File: config.mk
export PLATFORM = asap7
export DESIGN_NAME = frame_buffer_manager_flat
export DESIGN_NICKNAME = d
export VERILOG_FILES = /design/src/rtl/frame_buffer_manager_if.sv /design/src/rtl/frame_buffer_manager.sv /design/src/flat_wrapper.sv
export SDC_FILE = /design/constraint.sdc
export NUM_CORES = 1
export LEC_CHECK = 0
export BUFFER_PORTS_ARGS = -buffer_cell BUFx2_ASAP7_75t_R
export CAP_MARGIN = 10
export CELL_PAD_IN_SITES_DETAIL_PLACEMENT = 2
export CELL_PAD_IN_SITES_GLOBAL_PLACEMENT = 2
export CORE_MARGIN = 0.75
export CORE_UTILIZATION = 28
export CORNER = TC
export DETAILED_ROUTE_END_ITERATION = 16
export MAX_ROUTING_LAYER = M5
export PLACE_DENSITY = 0.85
export SYNTH_ARGS = -nofsm -noshare
export SYNTH_HDL_FRONTEND = slang
export SYNTH_SLANG_ARGS = --single-unit
export TNS_END_PERCENT = 5
File: constraint.sdc
# times in ps, capacitances in fF
create_clock -name clk_100Mhz -period 484 [get_ports clk_100Mhz]
set_input_delay 96.8 -clock clk_100Mhz [delete_from_list [all_inputs] [get_ports clk_100Mhz]]
set_output_delay 96.8 -clock clk_100Mhz [all_outputs]
set_load 0.5 [all_outputs]
File: src/rtl/frame_buffer_manager_if.sv
// Frame-buffer manager bus: writer/display events in, buffer bases and status out.
// Optional FB_STATS_EN adds the dropped/repeated frame counters.
interface frame_buffer_manager_if;
  logic        wr_done;
  logic        rd_vsync;
  logic [31:0] wr_base;
  logic [31:0] rd_base;
  logic [1:0]  wr_idx;
  logic [1:0]  rd_idx;
  logic        buf_valid;
  logic        swap_pulse;
  logic        wr_hold;
`ifdef FB_STATS_EN
  logic [15:0] frames_dropped;
  logic [15:0] frames_repeated;
`endif

  modport master (
    output wr_done, rd_vsync,
    input  wr_base, rd_base, wr_idx, rd_idx, buf_valid, swap_pulse, wr_hold
`ifdef FB_STATS_EN
    , input frames_dropped, frames_repeated
`endif
  );

  modport slave (
    input  wr_done, rd_vsync,
    output wr_base, rd_base, wr_idx, rd_idx, buf_valid, swap_pulse, wr_hold
`ifdef FB_STATS_EN
    , output frames_dropped, frames_repeated
`endif
  );
endinterface

File: src/rtl/frame_buffer_manager.sv
// Frame-buffer ownership between the camera writer and the HDMI reader.
// Triple (NUM_BUF=3) or double (NUM_BUF=2, writer hold-off) buffering.
// Optional macro FB_STATS_EN adds saturating dropped/repeated frame counters.
//
// state    | meaning
// S_INIT   | no frame written since reset; display repeats the initial buffer
// S_PEND   | a complete frame waits for the next vsync
// S_STEADY | display owns the newest frame; nothing pending
module frame_buffer_manager #(
  parameter logic [31:0] BASE_ADDR   = 32'h1000_0000,
  parameter logic [31:0] FRAME_BYTES = 32'h0009_6000,
  parameter int          NUM_BUF     = 3
) (
  input  logic                  clk_100Mhz,
  input  logic                  rst,
  frame_buffer_manager_if.slave fb
);

  if (NUM_BUF != 2 && NUM_BUF != 3) begin : g_bad_num_buf
    $error("frame_buffer_manager: NUM_BUF must be 2 or 3");
  end

  typedef enum logic [1:0] {S_INIT, S_PEND, S_STEADY} state_t;

  localparam logic [1:0] R_RESET = 2'(NUM_BUF - 1);

  state_t      state_q, st_mid, st_n;
  logic        wr_done_d, rd_vsync_d;
  logic        wr_ev, vs_ev;
  logic [1:0]  w_q, p_q, r_q;
  logic [1:0]  w_n, p_n, r_n, p_mid;
  logic [31:0] wr_base_q, rd_base_q;
  logic        hold_q, hold_n, valid_q, valid_n, swap_q, swap_n;
  logic        drop, rep;

  function automatic logic [31:0] addr_of(input logic [1:0] idx);
    return BASE_ADDR + ({30'd0, idx} * FRAME_BYTES);
  endfunction

  assign wr_ev = fb.wr_done & ~wr_done_d;
  assign vs_ev = fb.rd_vsync & ~rd_vsync_d;

  // State and registered outputs; async reset returns everything to power-up values.
  always_ff @(posedge clk_100Mhz or posedge rst) begin
    if (rst) begin
      state_q    <= S_INIT;
      wr_done_d  <= 1'b0;
      rd_vsync_d <= 1'b0;
      w_q        <= 2'd0;
      p_q        <= 2'd1;
      r_q        <= R_RESET;
      wr_base_q  <= BASE_ADDR;
      rd_base_q  <= addr_of(R_RESET);
      hold_q     <= 1'b0;
      valid_q    <= 1'b0;
      swap_q     <= 1'b0;
    end else begin
      state_q    <= st_n;
      wr_done_d  <= fb.wr_done;
      rd_vsync_d <= fb.rd_vsync;
      w_q        <= w_n;
      p_q        <= p_n;
      r_q        <= r_n;
      wr_base_q  <= addr_of(w_n);
      rd_base_q  <= addr_of(r_n);
      hold_q     <= hold_n;
      valid_q    <= valid_n;
      swap_q     <= swap_n;
    end
  end

  // Next state: the write event is applied first, then vsync sees the result.
  always_comb begin
    st_mid = state_q;
    if (wr_ev) st_mid = S_PEND;
    st_n = st_mid;
    if (vs_ev && st_mid == S_PEND) st_n = S_STEADY;
  end

  // Index rotation and flag updates, same write-then-vsync ordering as the state.
  always_comb begin
    w_n    = w_q;
    p_mid  = p_q;
    p_n    = p_q;
    r_n    = r_q;
    hold_n = hold_q;
    valid_n = valid_q;
    swap_n = 1'b0;
    drop   = 1'b0;
    rep    = 1'b0;
    if (NUM_BUF == 3) begin
      if (wr_ev) begin
        w_n   = p_q;
        p_mid = w_q;
        drop  = (state_q == S_PEND);
      end
      p_n = p_mid;
      if (vs_ev) begin
        if (st_mid == S_PEND) begin
          r_n     = p_mid;
          p_n     = r_q;
          swap_n  = 1'b1;
          valid_n = 1'b1;
        end else begin
          rep = 1'b1;
        end
      end
    end else begin
      if (wr_ev) begin
        if (state_q == S_PEND) drop = 1'b1;
        else hold_n = 1'b1;
      end
      if (vs_ev) begin
        if (st_mid == S_PEND) begin
          w_n     = r_q;
          r_n     = w_q;
          hold_n  = 1'b0;
          swap_n  = 1'b1;
          valid_n = 1'b1;
        end else begin
          rep = 1'b1;
        end
      end
    end
  end

  assign fb.wr_base    = wr_base_q;
  assign fb.rd_base    = rd_base_q;
  assign fb.wr_idx     = w_q;
  assign fb.rd_idx     = r_q;
  assign fb.buf_valid  = valid_q;
  assign fb.swap_pulse = swap_q;
  assign fb.wr_hold    = hold_q;

`ifdef FB_STATS_EN
  logic [15:0] dropped_q, repeated_q;

  // Saturating event counters for dropped and repeated frames.
  always_ff @(posedge clk_100Mhz or posedge rst) begin
    if (rst) begin
      dropped_q  <= 16'd0;
      repeated_q <= 16'd0;
    end else begin
      if (drop && dropped_q != 16'hFFFF) dropped_q <= dropped_q + 16'd1;
      if (rep && repeated_q != 16'hFFFF) repeated_q <= repeated_q + 16'd1;
    end
  end

  assign fb.frames_dropped  = dropped_q;
  assign fb.frames_repeated = repeated_q;
`else
  logic unused_stats;
  assign unused_stats = drop ^ rep;
`endif

endmodule

File: src/flat_wrapper.sv
// flat-port wrapper written by rule: the top's interface ports become plain ports
module frame_buffer_manager_flat 
#(
  parameter logic [31:0] BASE_ADDR   = 32'h1000_0000,
  parameter logic [31:0] FRAME_BYTES = 32'h0009_6000,
  parameter int          NUM_BUF     = 3
)
  (clk_100Mhz, rst, fb_wr_done, fb_rd_vsync, fb_wr_base, fb_rd_base, fb_wr_idx, fb_rd_idx, fb_buf_valid, fb_swap_pulse, fb_wr_hold);
  frame_buffer_manager_if fb_i ();
  input  logic clk_100Mhz;
  input  logic rst;
  input wire logic [$bits(fb_i.wr_done)-1:0] fb_wr_done;
  input wire logic [$bits(fb_i.rd_vsync)-1:0] fb_rd_vsync;
  output wire logic [$bits(fb_i.wr_base)-1:0] fb_wr_base;
  output wire logic [$bits(fb_i.rd_base)-1:0] fb_rd_base;
  output wire logic [$bits(fb_i.wr_idx)-1:0] fb_wr_idx;
  output wire logic [$bits(fb_i.rd_idx)-1:0] fb_rd_idx;
  output wire logic [$bits(fb_i.buf_valid)-1:0] fb_buf_valid;
  output wire logic [$bits(fb_i.swap_pulse)-1:0] fb_swap_pulse;
  output wire logic [$bits(fb_i.wr_hold)-1:0] fb_wr_hold;
  assign fb_i.wr_done = fb_wr_done;
  assign fb_i.rd_vsync = fb_rd_vsync;
  assign fb_wr_base = fb_i.wr_base;
  assign fb_rd_base = fb_i.rd_base;
  assign fb_wr_idx = fb_i.wr_idx;
  assign fb_rd_idx = fb_i.rd_idx;
  assign fb_buf_valid = fb_i.buf_valid;
  assign fb_swap_pulse = fb_i.swap_pulse;
  assign fb_wr_hold = fb_i.wr_hold;
  frame_buffer_manager #(.BASE_ADDR(BASE_ADDR), .FRAME_BYTES(FRAME_BYTES), .NUM_BUF(NUM_BUF)) u_core (.clk_100Mhz(clk_100Mhz), .rst(rst), .fb(fb_i));
endmodule
==> impl_metrics.json, run 1 <==
{
  "outcome": "finished clean",
  "grt_pass1_wl_um": 494,
  "reg2reg_slack_ps": 233,
  "die_x_um": 9.365,
  "final_nets": 188,
  "syn2layout_area_growth_pct": 14.56,
  "grt_overflow": 0,
  "maxSlewHeadroom_pct": 44.90,
  "setup_violations": 0,
  "syn_inst": 144,
  "num_rows": 28,
  "synth_top_cell_by_area": "DFFASRHQNx1",
  "start_util_pct": 29.26,
  "dp_slack_ps": 202.1,
  "ir_drop_v": 0.001448,
  "min_to": "u_core.rd_vsync_d",
  "rsz0062_at_grt": "no",
  "seq_area_frac_synth_pct": 43.77,
  "finalPower_uw": 163.8,
  "syn-mean-instance-area_um2": 0.1203,
  "fp.dieH_um": 9.365,
  "setup_tns_ps": 0,
  "r2r-start": "u_core.wr_done_d",
  "portBuffers": 25,
  "drive_gt1_share_pct": 26.78,
  "post_drt_wl_per_cell_um": 1.255,
  "critPathBufInv": 2,
  "finalCriticalPeriod_ps": 278.3,
  "drt_first_pass_iters": 2,
  "syn_area_um2": 17.32,
  "slowest_delay_ps": 79,
  "cp-end-kind": "output port",
  "clkSlewWorstSetupHoldPaths_ps": 35,
  "grt_usage_pct": 5.691,
  "min_from": "fb_rd_vsync",
  "drtAntennaViolNets": 0,
  "ctsLongestPathBuffers": 2,
  "period_share_pct": 57.50,
  "crit_arrival_ps": 182,
  "clock_skew_ps": 4.090,
  "fmax_mhz": 3593,
  "die-area_um2": 87.70,
  "p_per_area_nw_per_um2": 8257,
  "viasPerCell": 4.418,
  "path_delay_family": "flip-flops",
  "clk_latency_ps": 47,
  "ioPinCount": 75,
  "slew_viol_final": 0,
  "worstPathCellList": "INVx1 > BUFx2",
  "synth_cell_type_count": 23,
  "cts_tree": "built",
  "synth_top_area_share_pct": 43.77,
  "r2r_cells": 5,
  "cts_post_setup_buffers_inserted": 0,
  "maxCapViolations": 0,
  "whs_path_depth": 1,
  "synth_seq_cells": 20,
  "diodes": 0,
  "initialDrtViolationCount": 4,
  "critPathLaunchType": "register",
  "holdWs_ps": 49.09,
  "cp_slowest_cell": "DFFASRHQNx1",
  "hold_viol_final": 0,
  "reg2reg_to": "u_core.fb.rd_base[18]",
  "worstMarginPinSlew_ps": 176.3,
  "grt_max_degree": 21,
  "critPathKind": "reg -> out",
  "dp_hpwl_um": 267.1,
  "cts-root-buf": "BUFx2",
  "hold_path.class": "in -> reg",
  "post-route-worst-setup-slack_ps": 205.7,
  "numCtsBuffers": 3,
  "cts_resized": 0,
  "hold_buffers": 0,
  "fill_cells": 384,
  "numClockSinks": 20,
  "critPathRequiredTime_ps": 387,
  "route.detailed.drc": 0,
  "crit_fanout": 5,
  "place_congestion": 0.5047,
  "grt_pass1_vias": 1119,
  "p_leak_uw": 0.01065,
  "cts-htree-levels": 1,
  "ys_warn_count": 1,
  "via_count": 1056,
  "ys_top_cells_by_area": "DFFASRHQNx1 44%, BUFx2 24%, INVx1 4.8%, AND3x1 3.5%, AND2x2 3.0%",
  "drt_wl_total_um": 300,
  "core_area_um2": 59.19
}
==> Yosys cell counts <==
library cell,number
INVx5,1
AO32x1,1
BUFx2,57
OR2x2,4
INVx1,19
OA21x2,3
OAI21x1,2
NOR2x1,1
AND3x1,7
DFFASRHQNx1,20
OAI22x1,1
OA22x2,1
NAND2x2,2
AO21x1,5
NAND3x1,1
TIEHIx1,1
OR4x1,1
TIELOx1,1
AOI21x1,4
AND4x1,1
AND2x2,6
AO21x2,3
NAND2x1,2
==> state kept, by name, summed over array words and instances (netlist names) <==
signal and cells:
u_core.state_q 2, u_core.fb.wr_idx 1, u_core.rd_vsync_d 1, u_core.wr_done_d 1, u_core.fb.rd_idx 1, u_core.fb.buf_valid 1, u_core.p_q 2, u_core.fb.rd_base 5
u_core.fb.wr_base 5, u_core.fb.swap_pulse 1
==> power by group <==
part	internal (uW)	leakage (uW)	total (uW)	switching, uW
Sequential	63.4	0.00355	72.5	9.00
Clock	7.30	0.000281	22.5	15.2
Combinational	37.3	0.00682	68.9	31.6
Total	108	0.0106	164	55.8
==> cells in the final DEF, fill, tap and decap left out <==
| cell type | n |
|---|---|
| OAI21x1 | 2 |
| AOI21x1 | 4 |
| TIEHIx1 | 22 |
| AND2x2 | 6 |
| NOR2x1 | 1 |
| INVx3 | 1 |
| NAND3x1 | 1 |
| DFFASRHQNx1 | 20 |
| OA22x2 | 1 |
| INVx5 | 1 |
| AO32x1 | 1 |
| OR2x2 | 4 |
| AND4x1 | 1 |
| OAI22x1 | 1 |
| BUFx2 | 28 |
| OA21x2 | 3 |
| AND3x1 | 7 |
| OR4x1 | 1 |
| NAND2x2 | 2 |
| TIELOx1 | 47 |
| NAND2x1 | 2 |
| INVx1 | 19 |
| AO21x1 | 5 |
| AO21x2 | 3 |
==> metal layers <==
metal  wire length (um)  global-route usage [%]  up-vias
M1                    -                       -      397
M2                  106                   8.244      527
M3                  133                   8.375       86
M4                   32                   2.487       46
M5                   27                   2.457        0
M6                    0                       -        0
M7                    0                       -        -
==> layout make-up <==
cell class / instances / area [um^2] / area share, %
clock inverters: 1 / 0.07290 / 0.3674
tie cells: 69 / 3.018 / 15.21
well taps: 56 / 1.633 / 8.229
inverters: 20 / 0.9331 / 4.702
flip-flops and latches: 20 / 7.582 / 38.21
repair buffers: 25 / 1.823 / 9.184
multi-input cells: 45 / 4.564 / 23.00
clock buffers: 3 / 0.2187 / 1.102
==> cells by family (layout without fill, tap and decap cells) <==
| group | after synthesis | in the layout | share of synthesized area, % |
|---|---|---|---|
| buffers and inverters | 77 | 49 | 29.38 |
| flip-flops | 20 | 20 | 43.77 |
| AND/OR/NAND/NOR | 25 | 25 | 13.89 |
| AO/OA/AOI/OAI | 20 | 20 | 12.46 |
| other | 2 | 69 | 0.5051 |
==> how the worst max path moves through the flow <==
stage	depth (start not counted)	from	slack [ps]	endpoint
after floorplan	5	fb_wr_done	248	u_core.fb.rd_base[18]
after global placement	6	fb_wr_done	206	u_core.fb.rd_base[18]
after detailed placement	6	fb_wr_done	202	u_core.fb.rd_base[18]
after CTS	2	u_core.fb.rd_idx[0]	202	fb_rd_base[19]
after global routing	2	u_core.fb.rd_idx[0]	194	fb_rd_idx[0]
final	2	u_core.fb.rd_idx[0]	206	fb_rd_base[19]
==> metrics by stage <==
step | std cells | instance area (um^2) | utilization [%]
final | 239 | 19.84 | 33.52
after global routing | 239 | 19.84 | 33.52
after CTS | 239 | 19.84 | 33.52
after detailed placement | 235 | 19.55 | 33.03
after global placement | 235 | 19.55 | 33.03
after floorplan | 211 | 20.25 | -
(Power assumes the default switching activity.)
==> run 2: changes to the inputs <==
--- a/config.mk
+++ b/config.mk
@@ -10,11 +10,11 @@
 export CELL_PAD_IN_SITES_DETAIL_PLACEMENT = 2
 export CELL_PAD_IN_SITES_GLOBAL_PLACEMENT = 2
 export CORE_MARGIN = 0.75
-export CORE_UTILIZATION = 28
+export CORE_UTILIZATION = 23
 export CORNER = TC
 export DETAILED_ROUTE_END_ITERATION = 16
 export MAX_ROUTING_LAYER = M5
-export PLACE_DENSITY = 0.85
+export PLACE_DENSITY = 0.75
 export SYNTH_ARGS = -nofsm -noshare
 export SYNTH_HDL_FRONTEND = slang
 export SYNTH_SLANG_ARGS = --single-unit
==> constraint.sdc (replaced) <==
# times in ps, capacitances in fF
create_clock -name clk_100Mhz -period 250 [get_ports clk_100Mhz]
set_input_delay 50 -clock clk_100Mhz [delete_from_list [all_inputs] [get_ports clk_100Mhz]]
set_output_delay 50 -clock clk_100Mhz [all_outputs]
set_load 0.5 [all_outputs]
==> run 2 against run 1 <==
Effect of this change: final cell count up 3.8%; sequential cell count unchanged; die area up 18%; count of clock-buffer cells in the layout unchanged; combinational power up 96%; largest cell class unchanged; largest power group unchanged.
==> impl_metrics.json, run 2 (same netlist as run 1, synthesis figures left out) <==
{
  "cts_post_setup_buffers_inserted": 0,
  "reg2reg_slack_ps": 13,
  "die_x_um": 10.18,
  "hold_path.class": "in -> reg",
  "via_count": 1083,
  "grt_overflow": 0,
  "grt_pass1_vias": 1128,
  "drt_wl_total_um": 315,
  "rsz0062_at_grt": "no",
  "ioPinCount": 75,
  "route.detailed.drc": 0,
  "path_delay_family": "flip-flops",
  "maxCapViolations": 0,
  "critPathRequiredTime_ps": 281,
  "final_core_util_pct": 28.02,
  "grt_pass1_wl_um": 496,
  "setup_tns_ps": 0,
  "min_from": "fb_wr_done",
  "numClockSinks": 20,
  "start_util_pct": 23.95,
  "crit_fanout": 8,
  "drtAntennaViolNets": 0,
  "cts-root-buf": "BUFx2",
  "drive_gt1_share_pct": 27.96,
  "p_sw_uw": 109.8,
  "cts_tree": "built",
  "post_drt_wl_per_cell_um": 1.270,
  "portBuffers": 25,
  "cp_slowest_cell": "DFFASRHQNx1",
  "fmax_mhz": 4227,
  "core_area_um2": 72.32,
  "fp.dieH_um": 10.18,
  "pwr-share-comb_pct": 42.1,
  "p_int_uw": 210.7,
  "pwr-share-clk_pct": 14.2,
  "final_common_cell": "TIELOx1",
  "critPathBufInv": 1,
  "die-area_um2": 103.6,
  "numCtsBuffers": 3,
  "outcome": "finished clean",
  "place_congestion": 0.5861,
  "r2r-start": "u_core.wr_done_d",
  "gr-usage-m2_pct": 7.826,
  "maxSlewHeadroom_pct": 68.82,
  "initialDrtViolationCount": 40,
  "slowest_delay_ps": 90,
  "worstPathCellList": "NAND2x2 > OAI21x1 > BUFx3 > AND3x1 > AOI21x1",
  "min_to": "u_core.wr_done_d",
  "grt_max_degree": 13,
  "p_per_area_nw_per_um2": 15810,
  "final_cell_mix": "47 x TIELOx1, 29 x BUFx2, 22 x TIEHIx1",
  "hold_viol_final": 0,
  "viasPerCell": 4.367,
  "drt_first_pass_iters": 2,
  "finalCriticalPeriod_ps": 236.6,
  "r2r_cells": 5,
  "worstMarginPinSlew_ps": 99.79,
  "ir_drop_v": 0.002023,
  "grt_usage_pct": 4.985,
  "diodes": 0,
  "num_rows": 31,
  "cts-htree-levels": 1,
  "crit_arrival_ps": 268,
  "clock_skew_ps": 4.172,
  "critPathLaunchType": "register",
  "grt_use_m3_pct": 6.386,
  "cp.depth": 5,
  "holdWs_ps": 6.393,
  "grt_use_m4_pct": 2.098,
  "dp_hpwl_um": 268.8,
  "period_share_pct": 94.64,
  "critPathKind": "reg -> reg",
  "p_leak_uw": 0.01092,
  "setup_violations": 0,
  "clk_latency_ps": 48,
  "clkSlewWorstSetupHoldPaths_ps": 37,
  "reg2reg_to": "u_core.fb.rd_base[20]",
  "swShare_pct": 34.27,
  "cp-end-kind": "register",
  "syn2layout_area_growth_pct": 17.00,
  "final_nets": 191,
  "whs_path_depth": 1,
  "top_usage_layer": "M2",
  "p_seq_share_pct": 43.7,
  "slew_viol_final": 0,
  "ctsLongestPathBuffers": 2
}
[run 2: changes by cell type in the layout (fill, tap and decap cells not counted)]
cell and change:
BUFx2 +1, BUFx3 +2
[run 2: repair_timing]
item	CTS	global route
hold endpoints to repair	1	0
resized for setup	0	0
hold buffers	1	0
[run 2: routing by layer]
layer / wire (um) / vias up
M2: 114 / 549
M3: 129 / 86
M1: - / 403
M7: 0 / -
M5: 35 / 0
M6: 0 / 0
M4: 35 / 45
[run 2: area by class of cell]
type / instances / area [um^2]
Fill cell: 434 / 52.05
Timing Repair Buffer: 28 / 2.070
Multi-Input combinational cell: 45 / 4.564
Clock inverter: 1 / 0.07290
Tie cell: 69 / 3.018
Clock buffer: 3 / 0.2187
Tap cell: 62 / 1.808
Sequential cell: 20 / 7.582
Inverter: 20 / 0.9331
[run 2: worst reg2reg max path, stage delays in order (launching register included)]
cell         delay (ps)
DFFASRHQNx1          90
NAND2x2              39
OAI21x1              26
BUFx3                29
AND3x1               21
AOI21x1              13
[run 2: worst max path at each step]
stage                                 from                    end
final                     u_core.wr_done_d  u_core.fb.rd_base[20]
after detailed placement  u_core.wr_done_d  u_core.fb.rd_base[20]
after floorplan           u_core.wr_done_d  u_core.fb.rd_base[18]
after global placement    u_core.wr_done_d  u_core.fb.rd_base[20]
after CTS                 u_core.wr_done_d  u_core.fb.rd_base[20]
after global routing      u_core.wr_done_d  u_core.fb.rd_base[20]
[run 2: power groups by stage]
stage	clock (uW)	sequential (uW)	combinational, uW
3_5_place_dp	0	144	137
5_1_grt	49.8	142	146
2_1_floorplan	0	141	112
6_report	45.6	140	135
3_3_place_gp	0	143	136
4_1_cts	46.8	140	137
[run 2: stage by stage]
stage	setup WS, ps	std cells	area (um^2)	total power (uW)
after global routing	4.100	248	20.27	337.8
after floorplan	14.95	211	20.25	252.4
final	13.41	248	20.27	320.5
after detailed placement	15.20	243	19.90	280.3
after global placement	15.33	243	19.90	278.9
after CTS	12.46	248	20.27	324.5
==> run 3: changes to the inputs <==
--- a/config.mk
+++ b/config.mk
@@ -14,7 +14,7 @@
 export CORNER = TC
 export DETAILED_ROUTE_END_ITERATION = 16
 export MAX_ROUTING_LAYER = M5
-export PLACE_DENSITY = 0.75
+export PLACE_DENSITY_LB_ADDON = 0.12
 export SYNTH_ARGS = -nofsm -noshare
 export SYNTH_HDL_FRONTEND = slang
 export SYNTH_SLANG_ARGS = --single-unit
==> run 3 against run 2 <==
Effect of this change: maximum frequency decreased by 1.6%; sequential share of layout area decreased by 0.16 points; worst setup slack got worse by 4.0 ps; via count increased by 2.1%; worst hold slack improved by 1.3 ps; first-iteration DRC count decreased by 75%; utilization increased by 0.12 points; clock skew increased by 0.10 ps; register-to-register slack got worse by 4 ps.
==> impl_metrics.json, run 3 (same netlist as run 1, synthesis figures left out) <==
{
  "hold_viol_final": 0,
  "m2_length_um": 129,
  "dp_slack_ps": 16.27,
  "m3_length_um": 137,
  "setup_violations": 0,
  "route.detailed.drc": 0,
  "final_nets": 192,
  "critPathRequiredTime_ps": 282,
  "grt_usage_pct": 5.123,
  "crit_arrival_ps": 273,
  "post_drt_wl_per_cell_um": 1.333,
  "drive_gt1_share_pct": 28.34,
  "p_leak_uw": 0.01102,
  "cts-htree-levels": 1,
  "clock_skew_ps": 4.272,
  "syn2layout_area_growth_pct": 17.51,
  "grt_overflow": 0,
  "cp.depth": 4,
  "fp.dieH_um": 10.18,
  "holdWs_ps": 7.674,
  "maxCapViolations": 0,
  "final_common_cell": "TIELOx1",
  "clkSlewWorstSetupHoldPaths_ps": 38,
  "outcome": "finished clean",
  "num_rows": 31,
  "maxSlewHeadroom_pct": 65.49,
  "period_share_pct": 96.22,
  "numCtsBuffers": 3,
  "slew_viol_final": 0,
  "p_per_area_nw_per_um2": 15830,
  "portBuffers": 25,
  "start_util_pct": 23.95,
  "initialDrtViolationCount": 10,
  "diodes": 0,
  "ioPinCount": 75,
  "r2r_cells": 4,
  "path_delay_family": "flip-flops",
  "rsz0062_at_grt": "no",
  "drt_first_pass_iters": 2,
  "finalCriticalPeriod_ps": 240.6,
  "cts-root-buf": "BUFx2",
  "cp-end-kind": "register",
  "place_congestion": 0.5241,
  "post-route-worst-setup-slack_ps": 9.442,
  "slowest_delay_ps": 91,
  "setup_tns_ps": 0,
  "cts_post_setup_buffers_inserted": 0,
  "whs_path_depth": 1,
  "fmax_mhz": 4157,
  "cts_resized": 0,
  "grt_max_degree": 13,
  "crit_fanout": 8,
  "dp_hpwl_um": 288,
  "grt_pass1_vias": 1127,
  "ctsLongestPathBuffers": 2,
  "hold_buffers": 1,
  "cp_slowest_cell": "DFFASRHQNx1",
  "cts_tree": "built",
  "critPathBufInv": 0,
  "die-area_um2": 103.6,
  "clk_latency_ps": 47,
  "hold_path.class": "in -> reg",
  "core_area_um2": 72.32,
  "numClockSinks": 20,
  "drt_wl_total_um": 332,
  "via_count": 1106,
  "critPathKind": "reg -> reg",
  "viasPerCell": 4.442,
  "final_cell_mix": "47 x TIELOx1, 29 x BUFx2, 22 x TIEHIx1",
  "critPathLaunchType": "register",
  "worstMarginPinSlew_ps": 110.4,
  "drtAntennaViolNets": 0,
  "grt_pass1_wl_um": 515,
  "wl_m4_um": 26,
  "die_x_um": 10.18,
  "worstPathCellList": "NAND2x2 > AO21x1 > AND2x2 > OA22x2",
  "ir_drop_v": 0.002414
}
run 3: cell types whose count changed in the layout (fill, tap and decap cells not counted), sizes merged:
cell | before | now
BUF | 31 | 32
run 3: layout make-up:
class	count	area [um^2]
well taps	62	1.808
tie cells	69	3.018
clock buffers	3	0.2187
inverters	20	0.9331
clock inverters	1	0.07290
repair buffers	29	2.158
flip-flops and latches	20	7.582
fillers	428	51.96
multi-input cells	45	4.564
run 3: final timing paths:
path	from	slack, ps	to
setup / recovery	u_core.wr_done_d	9	u_core.fb.rd_base[14]
hold / removal	fb_wr_done	8	u_core.wr_done_d
setup reg to reg	u_core.wr_done_d	9	u_core.fb.rd_base[14]
hold reg to reg	u_core.fb.rd_idx[0]	62	u_core.fb.rd_idx[0]
max in group asynchronous	rst	159	u_core.fb.wr_base[16]
min in group asynchronous	rst	19	u_core.fb.rd_base[16]
run 3: power by group:
part	internal (uW)	total (uW)	switching (uW)
registers	123	140	17.4
logic	74.1	136	62.1
clock network	14.2	45.8	31.6
total	211	322	111
run 3: metal layers:
layer / vias up / track usage, % / part of all wire [%]
M2: 575 / 8.407 / 39
M6: 0 / - / 0
M5: 0 / 2.607 / 11
M4: 39 / 1.210 / 7.8
M3: 87 / 7.223 / 41
M7: - / - / 0
M1: 405 / - / -
run 3: metrics by stage:
step | std cells | power, uW | utilization, % | instance area [um^2]
global route | 249 | 338.2 | 28.15 | 20.35
floorplan | 211 | 252.4 | - | 20.25
detailed placement | 244 | 281.5 | 27.64 | 19.99
global placement | 244 | 280.1 | 27.64 | 19.99
CTS | 249 | 325.7 | 28.15 | 20.35
finish | 249 | 322.2 | 28.15 | 20.35
